===== src/rtl/color_daltonize.sv =====
// Three-stage daltonization pipeline for 24-bit RGB video.
// The red-channel error is redistributed into green and blue, and the sync/enable signals are delayed to stay aligned with the pixel.
module color_daltonize #(
    parameter int unsigned SHIFT_COEF = 179
) (
    input  logic        clk,
    input  logic        reset,
    input  logic        ce,
    input  logic [1:0]  deficiency,
    input  logic [23:0] rgb_in,
    input  logic        hs_in,
    input  logic        vs_in,
    input  logic        de_in,
    output logic [23:0] rgb_out,
    output logic        hs_out,
    output logic        vs_out,
    output logic        de_out,
    output logic [1:0]  active_mode
);

    localparam int unsigned CW = 8;   // channel width
    localparam int unsigned EW = 9;   // signed error width
    localparam int unsigned KW = 10;  // signed scaled-error width
    localparam int unsigned SW = 11;  // signed pre-saturation width
    localparam int unsigned PW = 18;  // signed product width

    // Q0.8 weighted sum of two channels, using a 16-bit accumulator and keeping the integer part.
    function automatic logic [CW-1:0] sim8(input logic [7:0] a, input logic [7:0] x,
                                           input logic [7:0] b, input logic [7:0] y);
        logic [15:0] s;
        s = 16'(a) * 16'(x) + 16'(b) * 16'(y);
        return CW'(s >> 8);
    endfunction

    function automatic logic [CW-1:0] sat8(input logic signed [SW-1:0] v);
        if (v < 0)
            return '0;
        else if (v > 11'sd255)
            return '1;
        else
            return v[CW-1:0];
    endfunction

    logic              vs_prev_q;
    logic [1:0]        active_mode_q, mode_d;

    logic [CW-1:0]     r1_q, g1_q, b1_q;
    logic [CW-1:0]     simr1_q, simg1_q, simb1_q;
    logic [CW-1:0]     simr_d, simg_d, simb_d;
    logic [1:0]        mode1_q;
    logic [2:0]        sync1_q, sync2_q, sync3_q;

    logic [CW-1:0]     r2_q;
    logic signed [SW-1:0] g2_q, b2_q, g2_d, b2_d;

    logic signed [EW-1:0] er_c, eg_c, eb_c;
    logic signed [PW-1:0] kprod_c;
    logic signed [KW-1:0] k_c;

    logic [23:0]       rgb_q, rgb_d;

    logic [CW-1:0]     r_in_c, g_in_c, b_in_c;

    assign r_in_c = rgb_in[23:16];
    assign g_in_c = rgb_in[15:8];
    assign b_in_c = rgb_in[7:0];

    // A vs rising edge latches the requested mode, and the pixel arriving on that cycle already uses it.
    assign mode_d = (vs_in && !vs_prev_q) ? deficiency : active_mode_q;

    always_comb begin
        simr_d = '0;
        simg_d = '0;
        simb_d = '0;
        case (mode_d)
            2'd1: begin
                simr_d = sim8(8'd160, r_in_c, 8'd96,  g_in_c);
                simg_d = sim8(8'd179, r_in_c, 8'd77,  g_in_c);
                simb_d = sim8(8'd77,  g_in_c, 8'd179, b_in_c);
            end
            2'd2: begin
                simr_d = sim8(8'd145, r_in_c, 8'd111, g_in_c);
                simg_d = sim8(8'd143, r_in_c, 8'd113, g_in_c);
                simb_d = sim8(8'd61,  g_in_c, 8'd194, b_in_c);
            end
            2'd3: begin
                simr_d = sim8(8'd243, r_in_c, 8'd13,  g_in_c);
                simg_d = sim8(8'd111, g_in_c, 8'd145, b_in_c);
                simb_d = sim8(8'd121, g_in_c, 8'd134, b_in_c);
            end
            default: ;
        endcase
    end

    // Compute the errors, scale the red error, and redistribute it into green and blue.
    always_comb begin
        er_c    = $signed({1'b0, r1_q}) - $signed({1'b0, simr1_q});
        eg_c    = $signed({1'b0, g1_q}) - $signed({1'b0, simg1_q});
        eb_c    = $signed({1'b0, b1_q}) - $signed({1'b0, simb1_q});
        kprod_c = $signed(PW'(SHIFT_COEF)) * PW'(er_c);
        k_c     = KW'(kprod_c >>> 8);
        g2_d    = $signed({3'b000, g1_q});
        b2_d    = $signed({3'b000, b1_q});
        if (mode1_q != 2'd0) begin
            g2_d = $signed({3'b000, g1_q}) + SW'(k_c) + SW'(eg_c);
            b2_d = $signed({3'b000, b1_q}) + SW'(k_c) + SW'(eb_c);
        end
    end

    assign rgb_d = {r2_q, sat8(g2_q), sat8(b2_q)};

    always_ff @(posedge clk or posedge reset) begin
        if (reset) begin
            vs_prev_q     <= 1'b0;
            active_mode_q <= '0;
            r1_q          <= '0;
            g1_q          <= '0;
            b1_q          <= '0;
            simr1_q       <= '0;
            simg1_q       <= '0;
            simb1_q       <= '0;
            mode1_q       <= '0;
            sync1_q       <= '0;
            r2_q          <= '0;
            g2_q          <= '0;
            b2_q          <= '0;
            sync2_q       <= '0;
            rgb_q         <= '0;
            sync3_q       <= '0;
        end else if (ce) begin
            vs_prev_q     <= vs_in;
            active_mode_q <= mode_d;
            r1_q          <= r_in_c;
            g1_q          <= g_in_c;
            b1_q          <= b_in_c;
            simr1_q       <= simr_d;
            simg1_q       <= simg_d;
            simb1_q       <= simb_d;
            mode1_q       <= mode_d;
            sync1_q       <= {hs_in, vs_in, de_in};
            r2_q          <= r1_q;
            g2_q          <= g2_d;
            b2_q          <= b2_d;
            sync2_q       <= sync1_q;
            rgb_q         <= rgb_d;
            sync3_q       <= sync2_q;
        end
    end

    assign rgb_out     = rgb_q;
    assign hs_out      = sync3_q[2];
    assign vs_out      = sync3_q[1];
    assign de_out      = sync3_q[0];
    assign active_mode = active_mode_q;

endmodule


===== config.mk =====
export PLATFORM = ihp-sg13g2
export DESIGN_NAME = color_daltonize
export DESIGN_NICKNAME = d
export VERILOG_FILES = /design/src/rtl/color_daltonize.sv
export SDC_FILE = /design/constraint.sdc
export NUM_CORES = 1
export LEC_CHECK = 0
export ABC_AREA = 1
export BUFFER_PORTS_ARGS = -buffer_cell sg13g2_buf_2
export CAP_MARGIN = 5
export CORE_MARGIN = 24
export CORE_UTILIZATION = 55
export CTS_CLUSTER_DIAMETER = 150
export DETAILED_ROUTE_END_ITERATION = 7
export PLACE_DENSITY = 0.74
export SYNTH_ARGS = -nofsm -noshare
export SYNTH_HDL_FRONTEND = slang
export SYNTH_SLANG_ARGS = --single-unit

===== constraint.sdc =====
create_clock -name clk -period 4.6 [get_ports clk]
set_input_delay 0.69 -clock clk [delete_from_list [all_inputs] [get_ports clk]]
set_output_delay 0.69 -clock clk [all_outputs]
set_load 0.005 [all_outputs]

==> results.ini, run 1 <==
[yosys]
synth_mux_area_share_pct=0.5025
synth_comb_area_leader=simple AND/OR/NAND/NOR gates
synth_area_sq_um=36110
ys_ff_latch=113
yosysWarnings=1
synth_cell_types=37
synth_fp_nets=3379
ys_seq_area_share_pct=15.33
synth_xor_area_share_pct=24.80
synth_flop_cell=dfrbpq_1
synth-compound-area-share_pct=16.58
yosys.area_share.simple_pct=33.31
syn_area_per_cell_sq_um=10.79
syn_inst=3347

[setup_path]
arrival_ps=4520
critPathMaxStageDelay_ps=210
cp-start-kind=input port
worstPathRequired_ps=4830
startpoint=rgb_in[11]
worst-path-buf-inv=4
critical_path.slowest_cell=buf_1
crit_top_cell=xnor2_1
critPathCaptureType=flop
timing.rr.start=simr1_q[0]
cp_top_family=XOR/XNOR gates
crit_path_max_fanout=8
critical_path_class=input port to flop

[floorplan]
die_h_um=304.2
die_area_sq_um=92560
core-area_sq_um=64790
nWellTaps=0
die_w_um=304.2
start_util_pct=55.73
rows=67
pin_count=61

[cells_and_area]
fin_nets=3523
area_delta_synth_final_pct=5.843
drive_gt1_share_pct=6.992
num_antenna_cells=0
layout_common_cells=541 x nand2_1, 380 x xnor2_1, 376 x inv_1, 376 x nor2_1, 257 x a21oi_1
n_fill_cell=3823
layout_commonest_cell=nand2_1

[cts]
htreeDepth=5
cts_tree=built
cts_root_buffer=buf_8
hold_buffers=0
cts.sinks=113
cts-buffers-inserted=49
clk_latency_ps=370
clk_path_buf_depth=3
clk_pin_slew_ps=20

[sta]
fmax_mhz=233.3
hold_viol=0
drv_fanout=1
worst_slew_pin_slew_ps=542.5
finalCriticalPeriod_ps=4286
max-slew-margin-rel_pct=78.36
rsz0062_at_grt=false
finalMaxSlewViolations=0
period_share_pct=93.17
finalSetupViolCount=0
fin_tns_setup_ps=0
clock_skew_ps=6.549

[flow_run]
drv_cap=0

[route]
drc=0
vias=21550
dr.first_iter.drc_count=1484
first_pass_iters=5
drt-vias-per-instance=6.151
wirelength_mm=86.39
antenna_left=0
wl_per_cell_um=24.65

[grt]
grt_max_degree=17
grtUsageTotal_pct=11.96
grt_pass1_wl_mm=132.7
antenna_found_initial=0
overflow=0
grt_pass1_vias=20610

[status]
violations=fanout limit
status=finished with violations

[placement]
port_buffers=60
dp.final_hpwl_mm=74.35
place_congestion=0.5675

[hold_path]
min_path_type=flop to flop
min-delay-start=g2_q[2]

## cell usage after synthesis (6+ instances only)
| library cell | instances | area share [%] |
|---|---|---|
| inv_1 | 361 | 5.4 |
| nand2_1 | 541 | 11 |
| a221oi_1 | 20 | 0.80 |
| o21ai_1 | 236 | 5.9 |
| nand3b_1 | 16 | 0.56 |
| nor2b_1 | 105 | 2.6 |
| a21oi_1 | 257 | 6.5 |
| xor2_1 | 237 | 9.5 |
| buf_4 | 9 | 0.36 |
| inv_2 | 15 | 0.30 |
| buf_2 | 13 | 0.33 |
| nor2_1 | 376 | 7.6 |
| a21oi_2 | 7 | 0.28 |
| nor2_2 | 6 | 0.18 |
| inv_4 | 8 | 0.24 |
| nand2b_1 | 107 | 2.7 |
| dfrbpq_1 | 113 | 15 |
| nand2_2 | 84 | 2.5 |
| nor3_1 | 24 | 0.60 |
| and2_1 | 70 | 1.8 |
| a21o_1 | 50 | 1.8 |
| buf_1 | 101 | 2.0 |
| nand3_1 | 108 | 2.7 |
| or2_1 | 13 | 0.33 |
| buf_8 | 6 | 0.39 |
| a22oi_1 | 45 | 1.4 |
| mux2_1 | 10 | 0.50 |
| xnor2_1 | 380 | 15 |
## worst paths after layout
path	endpoint	slack, ps	cells past startpoint
setup / recovery	simb1_q[6]	310	35
hold / removal	g2_q[2]	290	2
setup reg to reg	b2_q[9]	460	41
hold reg to reg	g2_q[2]	290	2
max in group asynchronous	rgb_out[2]	2930	6
min in group asynchronous	r1_q[1]	690	2
## worst min-delay path: cells and delay by family (launching register included)
kind / cells / cell delay, ps
AOI/OAI and AO/OA: 1 / 40
buffers and inverters: 1 / 30
DFF: 1 / 170
## final cells by class
type	instances	area (sq um)	share of cell area, %
clock buffer	49	1504	3.935
sequential	113	5536	14.48
inverter	384	2161	5.654
clock inverter	15	81.65	0.2136
multi-input combinational	2718	27160	71.05
timing repair buffer	225	1784	4.666
## layer usage
layer | GRT usage, % | vias up | routed length, um
Metal1 | - | 10920 | -
Metal4 | 1.609 | 16 | 8880
Metal5 | 0 | - | 127
Metal3 | 18.68 | 956 | 36910
Metal2 | 28.73 | 9666 | 40470
## registers in the layout (all words and copies together), names as in the netlist
signal       flops
sync1_q          3
simg1_q          8
g2_q            11
b1_q             8
simr1_q          8
r1_q             8
sync3_q          3
r2_q             8
active_mode      2
sync2_q          3
b2_q            11
rgb_out         24
simb1_q          8
g1_q             8
## cell families (layout without fill, tap and decap cells)
family,Yosys count,after routing
simple gates,1476,1476
compound gates,615,615
xor+xnor,617,617
flops,113,113
mux,10,10
buf+inv,516,673
## what timing repair did
| item | CTS | global route |
|---|---|---|
| setup endpoints to repair | 0 | 4 |
| gates resized for setup | 0 | 0 |
| setup buffers | 0 | 4 |
## stage by stage
step                std cells  instance area [sq um]  utilization, %  hold slack [ps]  setup WS (ps)
finish                   3504                  38220           58.99            286.9          314.3
global route             3504                  38220           58.99            300.3          25.24
CTS                      3500                  38160           58.89            290.6          368.4
detailed placement       3436                  36570           56.45            282.4          4.715
global placement         3436                  36570           56.45            278.9          112.3
floorplan                3347                  36110               -            267.4          705.3
Power of run 1 is left out: the tool's default activity adds up to more than one toggle a clock period on the data nets, which glitch-free logic cannot reach.
==> run 2, diff against run 1 <==
--- a/config.mk
+++ b/config.mk
@@ -5,14 +5,13 @@
 export SDC_FILE = /design/constraint.sdc
 export NUM_CORES = 1
 export LEC_CHECK = 0
-export ABC_AREA = 1
 export BUFFER_PORTS_ARGS = -buffer_cell sg13g2_buf_2
 export CAP_MARGIN = 5
 export CORE_MARGIN = 24
 export CORE_UTILIZATION = 55
-export CTS_CLUSTER_DIAMETER = 150
+export CTS_CLUSTER_DIAMETER = 120
 export DETAILED_ROUTE_END_ITERATION = 7
-export PLACE_DENSITY = 0.74
+export PLACE_DENSITY = 0.78
 export SYNTH_ARGS = -nofsm -noshare
 export SYNTH_HDL_FRONTEND = slang
 export SYNTH_SLANG_ARGS = --single-unit
==> run 2 against run 1 <==
The flow still finishes with violations (fanout limit). Non-clock buffer count grew 416. Critical path depth unchanged. Sequential cell count unchanged. Via count grew 44%. Synthesized cell count up 29%. Register-to-register slack lost 410 ps. Cell count increased by 28%. Setup slack got worse by 260 ps. Cell area up 31%. Count of clock-buffer cells in the layout stayed put. Clock skew grew 6.8 ps. Fmax down 5.7%. Critical path type is now flop to flop. Critical endpoint is now b2_q[10].
==> results.ini, run 2 <==
[sta]
period_share_pct=98.82
finalSetupViolCount=0
fmax_mhz=220.0
max-slew-margin-rel_pct=79.82
clock_skew_ps=13.38
finalMaxSlewViolations=0
rsz0062_at_grt=true
fin_tns_setup_ps=0
finalCriticalPeriod_ps=4546
hold_viol=0
fin_hold_ws_ps=291.8
drv_fanout=1
worst_slew_pin_slew_ps=505.9

[route]
vias=31030
wl_per_cell_um=27.15
wirelength_mm=121.6
first_pass_iters=5
dr.first_iter.drc_count=2929
drc=0
antenna_left=0
drt-vias-per-instance=6.927

[yosys]
synth.most_common_cell=o21ai_1
synth_area_sq_um=47470
syn_area_per_cell_sq_um=10.98
synth_fp_nets=4355
ys_ff_latch=113
synth_top_area_cell=xnor2_1
synth_top_area_share_pct=15.47
synth_cell_types=43
synth.cells.most_frequent=536 x o21ai_1, 506 x xnor2_1, 491 x nand2_1
synthTopCellsByArea=xnor2_1 15%, dfrbpq_1 12%, o21ai_1 10%
ys_seq_area_share_pct=11.66
yosysWarnings=1
synth_flop_cell=dfrbpq_1
syn_inst=4323

[setup_path]
crit_path_max_fanout=8
cp-start-kind=flop
critPathCaptureType=flop
worstPathRequired_ps=4760
arrival_ps=4710
critPathMaxStageDelay_ps=300
critical_path.slowest_cell=a221oi_1
critical_path_class=flop to flop

[flow_run]
drv_cap=0

[grt]
antenna_found_initial=0
grt_pass1_vias=27960
overflow=0
grtUsageTotal_pct=12.97
grt_pass1_wl_mm=183.9
grt_max_degree=17

[cells_and_area]
largest_reg_flops=24
area_delta_synth_final_pct=5.534
num_antenna_cells=0
drive_gt1_share_pct=4.955
layout_common_cells=536 x o21ai_1, 525 x buf_1, 506 x xnor2_1
design_area_sq_um=50100
fin_nets=4499
layout_commonest_cell=o21ai_1

[floorplan]
die_h_um=341.8
pin_count=61
rows=77
core-area_sq_um=85500
die_w_um=341.8
nWellTaps=0
die_area_sq_um=116800
start_util_pct=55.52

[placement]
detailed_place.area_sq_um=46900
place_congestion=0.5949
port_buffers=60
dp.final_hpwl_mm=98.79

[cts]
cts_root_buffer=buf_16
cts.sinks=113
clk_path_buf_depth=3
cts-buffers-inserted=49
clk_pin_slew_ps=20
htreeDepth=5
cts_tree=built
clk_latency_ps=300
hold_buffers=0

[status]
status=finished with violations
violations=fanout limit

[hold_path]
min_path_type=flop to flop

[run 2: cell count changes after synthesis, moves of 56 or more]
cell,previous run,this run
xor2_1,237,122
xnor2_1,380,506
nor2_1,376,432
inv_1,361,139
nand2_2,84,0
nor3_1,24,93
buf_1,101,448
a21oi_1,257,350
mux2_1,10,114
o21ai_1,236,536
a22oi_1,45,151
a221oi_1,20,91
[run 2: metrics by stage]
stage | setup slack [ps] | std cells | util (%)
3_3_place_gp | 117.5 | 4326 | 54.84
2_1_floorplan | 193.8 | 4323 | -
5_1_grt | -155.4 | 4480 | 58.59
6_report | 54.38 | 4480 | 58.59
4_1_cts | 27.91 | 4392 | 57.56
3_5_place_dp | -48.34 | 4327 | 54.85
[run 2: critical path, delay by kind of cell, from the launching register on]
family	cells	cell delay [ps]
AO/OA/AOI/OAI	12	1540
buffers and inverters	10	1090
AND/OR/NAND/NOR	11	1330
flip-flops	1	180
XOR/XNOR	2	270
[run 2: worst paths after layout]
kind	slack, ps	cells after the start	start	to
min in group asynchronous	840	2	reset	simg1_q[5]
hold / removal	290	2	b2_q[10]	b2_q[10]
setup reg to reg	50	35	simr1_q[1]	b2_q[10]
hold reg to reg	290	2	b2_q[10]	b2_q[10]
max in group asynchronous	2990	5	reset	simg1_q[6]
setup / recovery	50	35	simr1_q[1]	b2_q[10]
[run 2: cell families (layout without fill, tap and decap cells)]
kind of cell	after synthesis	count (layout)	synth area share (%)
AND/OR/NAND/NOR	1552	1552	27.13
XOR/XNOR	628	628	19.20
flip-flops	113	113	11.66
multiplexers	115	115	4.400
AO/OA/AOI/OAI	1227	1227	25.85
buffers and inverters	688	845	11.75
[run 2: layout make-up]
cell class | count | area (sq um)
clock inverters | 15 | 81.65
clock buffers | 49 | 2223
multi-input cells | 3522 | 36510
fillers | 4981 | 35400
inverters | 140 | 763.9
flip-flops and latches | 113 | 5539
repair buffers | 641 | 4986
[run 2: metal layers]
layer / global-route usage (%) / up-vias / wire (um)
Metal5: 0.02920 / - / 627
Metal1: - / 14880 / -
Metal2: 31.36 / 14160 / 54980
Metal4: 0.9321 / 67 / 12810
Metal3: 20.68 / 1925 / 53220
[run 2: repair_timing]
item	4_1_cts	5_1_grt
setup endpoints to repair	3	15
setup buffers	1	88
gates resized for setup	0	42
pin swaps	1	75
Power of run 2 is left out for the same reason.
==> run 3, diff against run 2 <==
--- a/config.mk
+++ b/config.mk
@@ -7,11 +7,13 @@
 export LEC_CHECK = 0
 export BUFFER_PORTS_ARGS = -buffer_cell sg13g2_buf_2
 export CAP_MARGIN = 5
+export CELL_PAD_IN_SITES_DETAIL_PLACEMENT = 0
+export CELL_PAD_IN_SITES_GLOBAL_PLACEMENT = 1
 export CORE_MARGIN = 24
-export CORE_UTILIZATION = 55
+export CORE_UTILIZATION = 50
 export CTS_CLUSTER_DIAMETER = 120
 export DETAILED_ROUTE_END_ITERATION = 7
-export PLACE_DENSITY = 0.78
+export PLACE_DENSITY = 0.91
 export SYNTH_ARGS = -nofsm -noshare
 export SYNTH_HDL_FRONTEND = slang
 export SYNTH_SLANG_ARGS = --single-unit
==> run 3 against run 2 <==
The flow still finishes with violations (fanout limit). Routed wire length is 2.5% higher. Global-route usage decreased by 0.74 points. Fmax shrank 0.75%. Sequential cell count unchanged. Register-to-register slack lost 30 ps. Setup slack worse by 35 ps. Core utilization decreased by 4.6 points. Hold slack lost 6.8 ps. Critical endpoint unchanged. Highest routed layer unchanged.
==> results.ini, run 3 (synthesis gave the netlist of run 2 again) <==
[cells_and_area]
num_antenna_cells=0
layout_commonest_cell=buf_1
layout_common_cells=551 x buf_1, 536 x o21ai_1, 506 x xnor2_1
drive_gt1_share_pct=5.024
area_delta_synth_final_pct=5.905
largest_reg_flops=24
fin_nets=4537
design_area_sq_um=50280

[setup_path]
timing.rr.start=simr1_q[1]
critical_path_class=flop to flop
critical_path.slowest_cell=or4_1
critPathCaptureType=flop
worstPathRequired_ps=4760
r2r_slack_ps=20
cp-start-kind=flop
crit_path_max_fanout=8
startpoint=simr1_q[1]
crit_top_cell=o21ai_1
arrival_ps=4740
critPathMaxStageDelay_ps=290

[grt]
overflow=0
grt_pass1_wl_mm=187.6
grt_pass1_vias=28050
use_metal3_pct=20.09
grtUsageTotal_pct=12.22
metal2_usage_pct=28.79
grt_max_degree=17
antenna_found_initial=0
metal4_usage_pct=0.8861
busiest_layer=Metal2

[hold_path]
min_path_type=flop to flop
min-delay-start=b2_q[8]

[sta]
worst_slew_pin_slew_ps=489.6
rsz0062_at_grt=true
fmax_mhz=218.3
finalMaxSlewViolations=0
max-slew-margin-rel_pct=80.47
period_share_pct=99.57
drv_fanout=1
clock_skew_ps=16.94
finalSetupViolCount=0
fin_hold_ws_ps=285.0
hold_viol=0
finalCriticalPeriod_ps=4580

[placement]
place_congestion=0.5773
dp.final_hpwl_mm=101.9
port_buffers=60
detailed_place.area_sq_um=47030

[route]
first_pass_iters=7
vias=30720
wirelength_mm=124.7
antenna_left=0
dr.first_iter.drc_count=2611
drt-vias-per-instance=6.799
drc=0
wl_per_cell_um=27.60

[status]
status=finished with violations
violations=fanout limit

[floorplan]
start_util_pct=51.02
die_w_um=356.1
pin_count=61
die_area_sq_um=126800
core-area_sq_um=93040
rows=80
nWellTaps=0
die_h_um=356.1

[cts]
cts_root_buffer=buf_16
cts-buffers-inserted=49
cts_tree=built
cts.sinks=113
clk_path_buf_depth=3
clk_pin_slew_ps=20
clk_latency_ps=300
htreeDepth=5
hold_buffers=0

[flow_run]
drv_cap=0

==> run 3: path summary, 6_finish.rpt <==
| check | endpoint | depth (start not counted) |
|---|---|---|
| min | b2_q[8] | 2 |
| max in group asynchronous | b2_q[7] | 7 |
| min reg2reg | b2_q[8] | 2 |
| max reg2reg | b2_q[10] | 31 |
| min in group asynchronous | rgb_out[15] | 2 |
| max | b2_q[10] | 31 |
==> run 3: worst max-delay path, delay by kind of cell (launching register included) <==
| kind | cells | cell delay (ps) |
|---|---|---|
| AND/OR/NAND/NOR | 12 | 1640 |
| XOR/XNOR | 1 | 180 |
| flip-flops | 1 | 180 |
| AO/OA/AOI/OAI | 12 | 1740 |
| buffers and inverters | 6 | 720 |
==> run 3: final cells by class <==
class / instances / area [sq um]
Clock buffer: 49 / 2223
Clock inverter: 15 / 81.65
Fill cell: 5679 / 42770
Inverter: 140 / 763.9
Multi-Input combinational cell: 3522 / 36450
Sequential cell: 113 / 5538
Timing Repair Buffer: 679 / 5216
==> run 3: metrics by stage <==
step                      instances  setup slack [ps]  utilization, %  setup TNS, ps
after floorplan                4323             193.8               -              0
after global routing           4518            -250.3           54.03          -1199
after detailed placement       4347            -122.5           50.55         -397.0
after CTS                      4420             5.843           53.10              0
final                          4518             19.88           54.03              0
after global placement         4347             29.42           50.55              0
==> run 3: timing repair <==
item | CTS | global route
pin swaps | 9 | 66
endpoints found under the setup margin | 5 | 16
gates resized for setup | 0 | 32
setup buffers | 9 | 98
==> run 3: routing by layer <==
metal | routed length [um] | share of wire, % | up-vias
Metal2 | 56220 | 45 | 13970
Metal4 | 12290 | 9.9 | 81
Metal3 | 55550 | 45 | 1704
Metal1 | - | - | 14960
Metal5 | 639 | 0.51 | -
Power of run 3 is left out for the same reason.
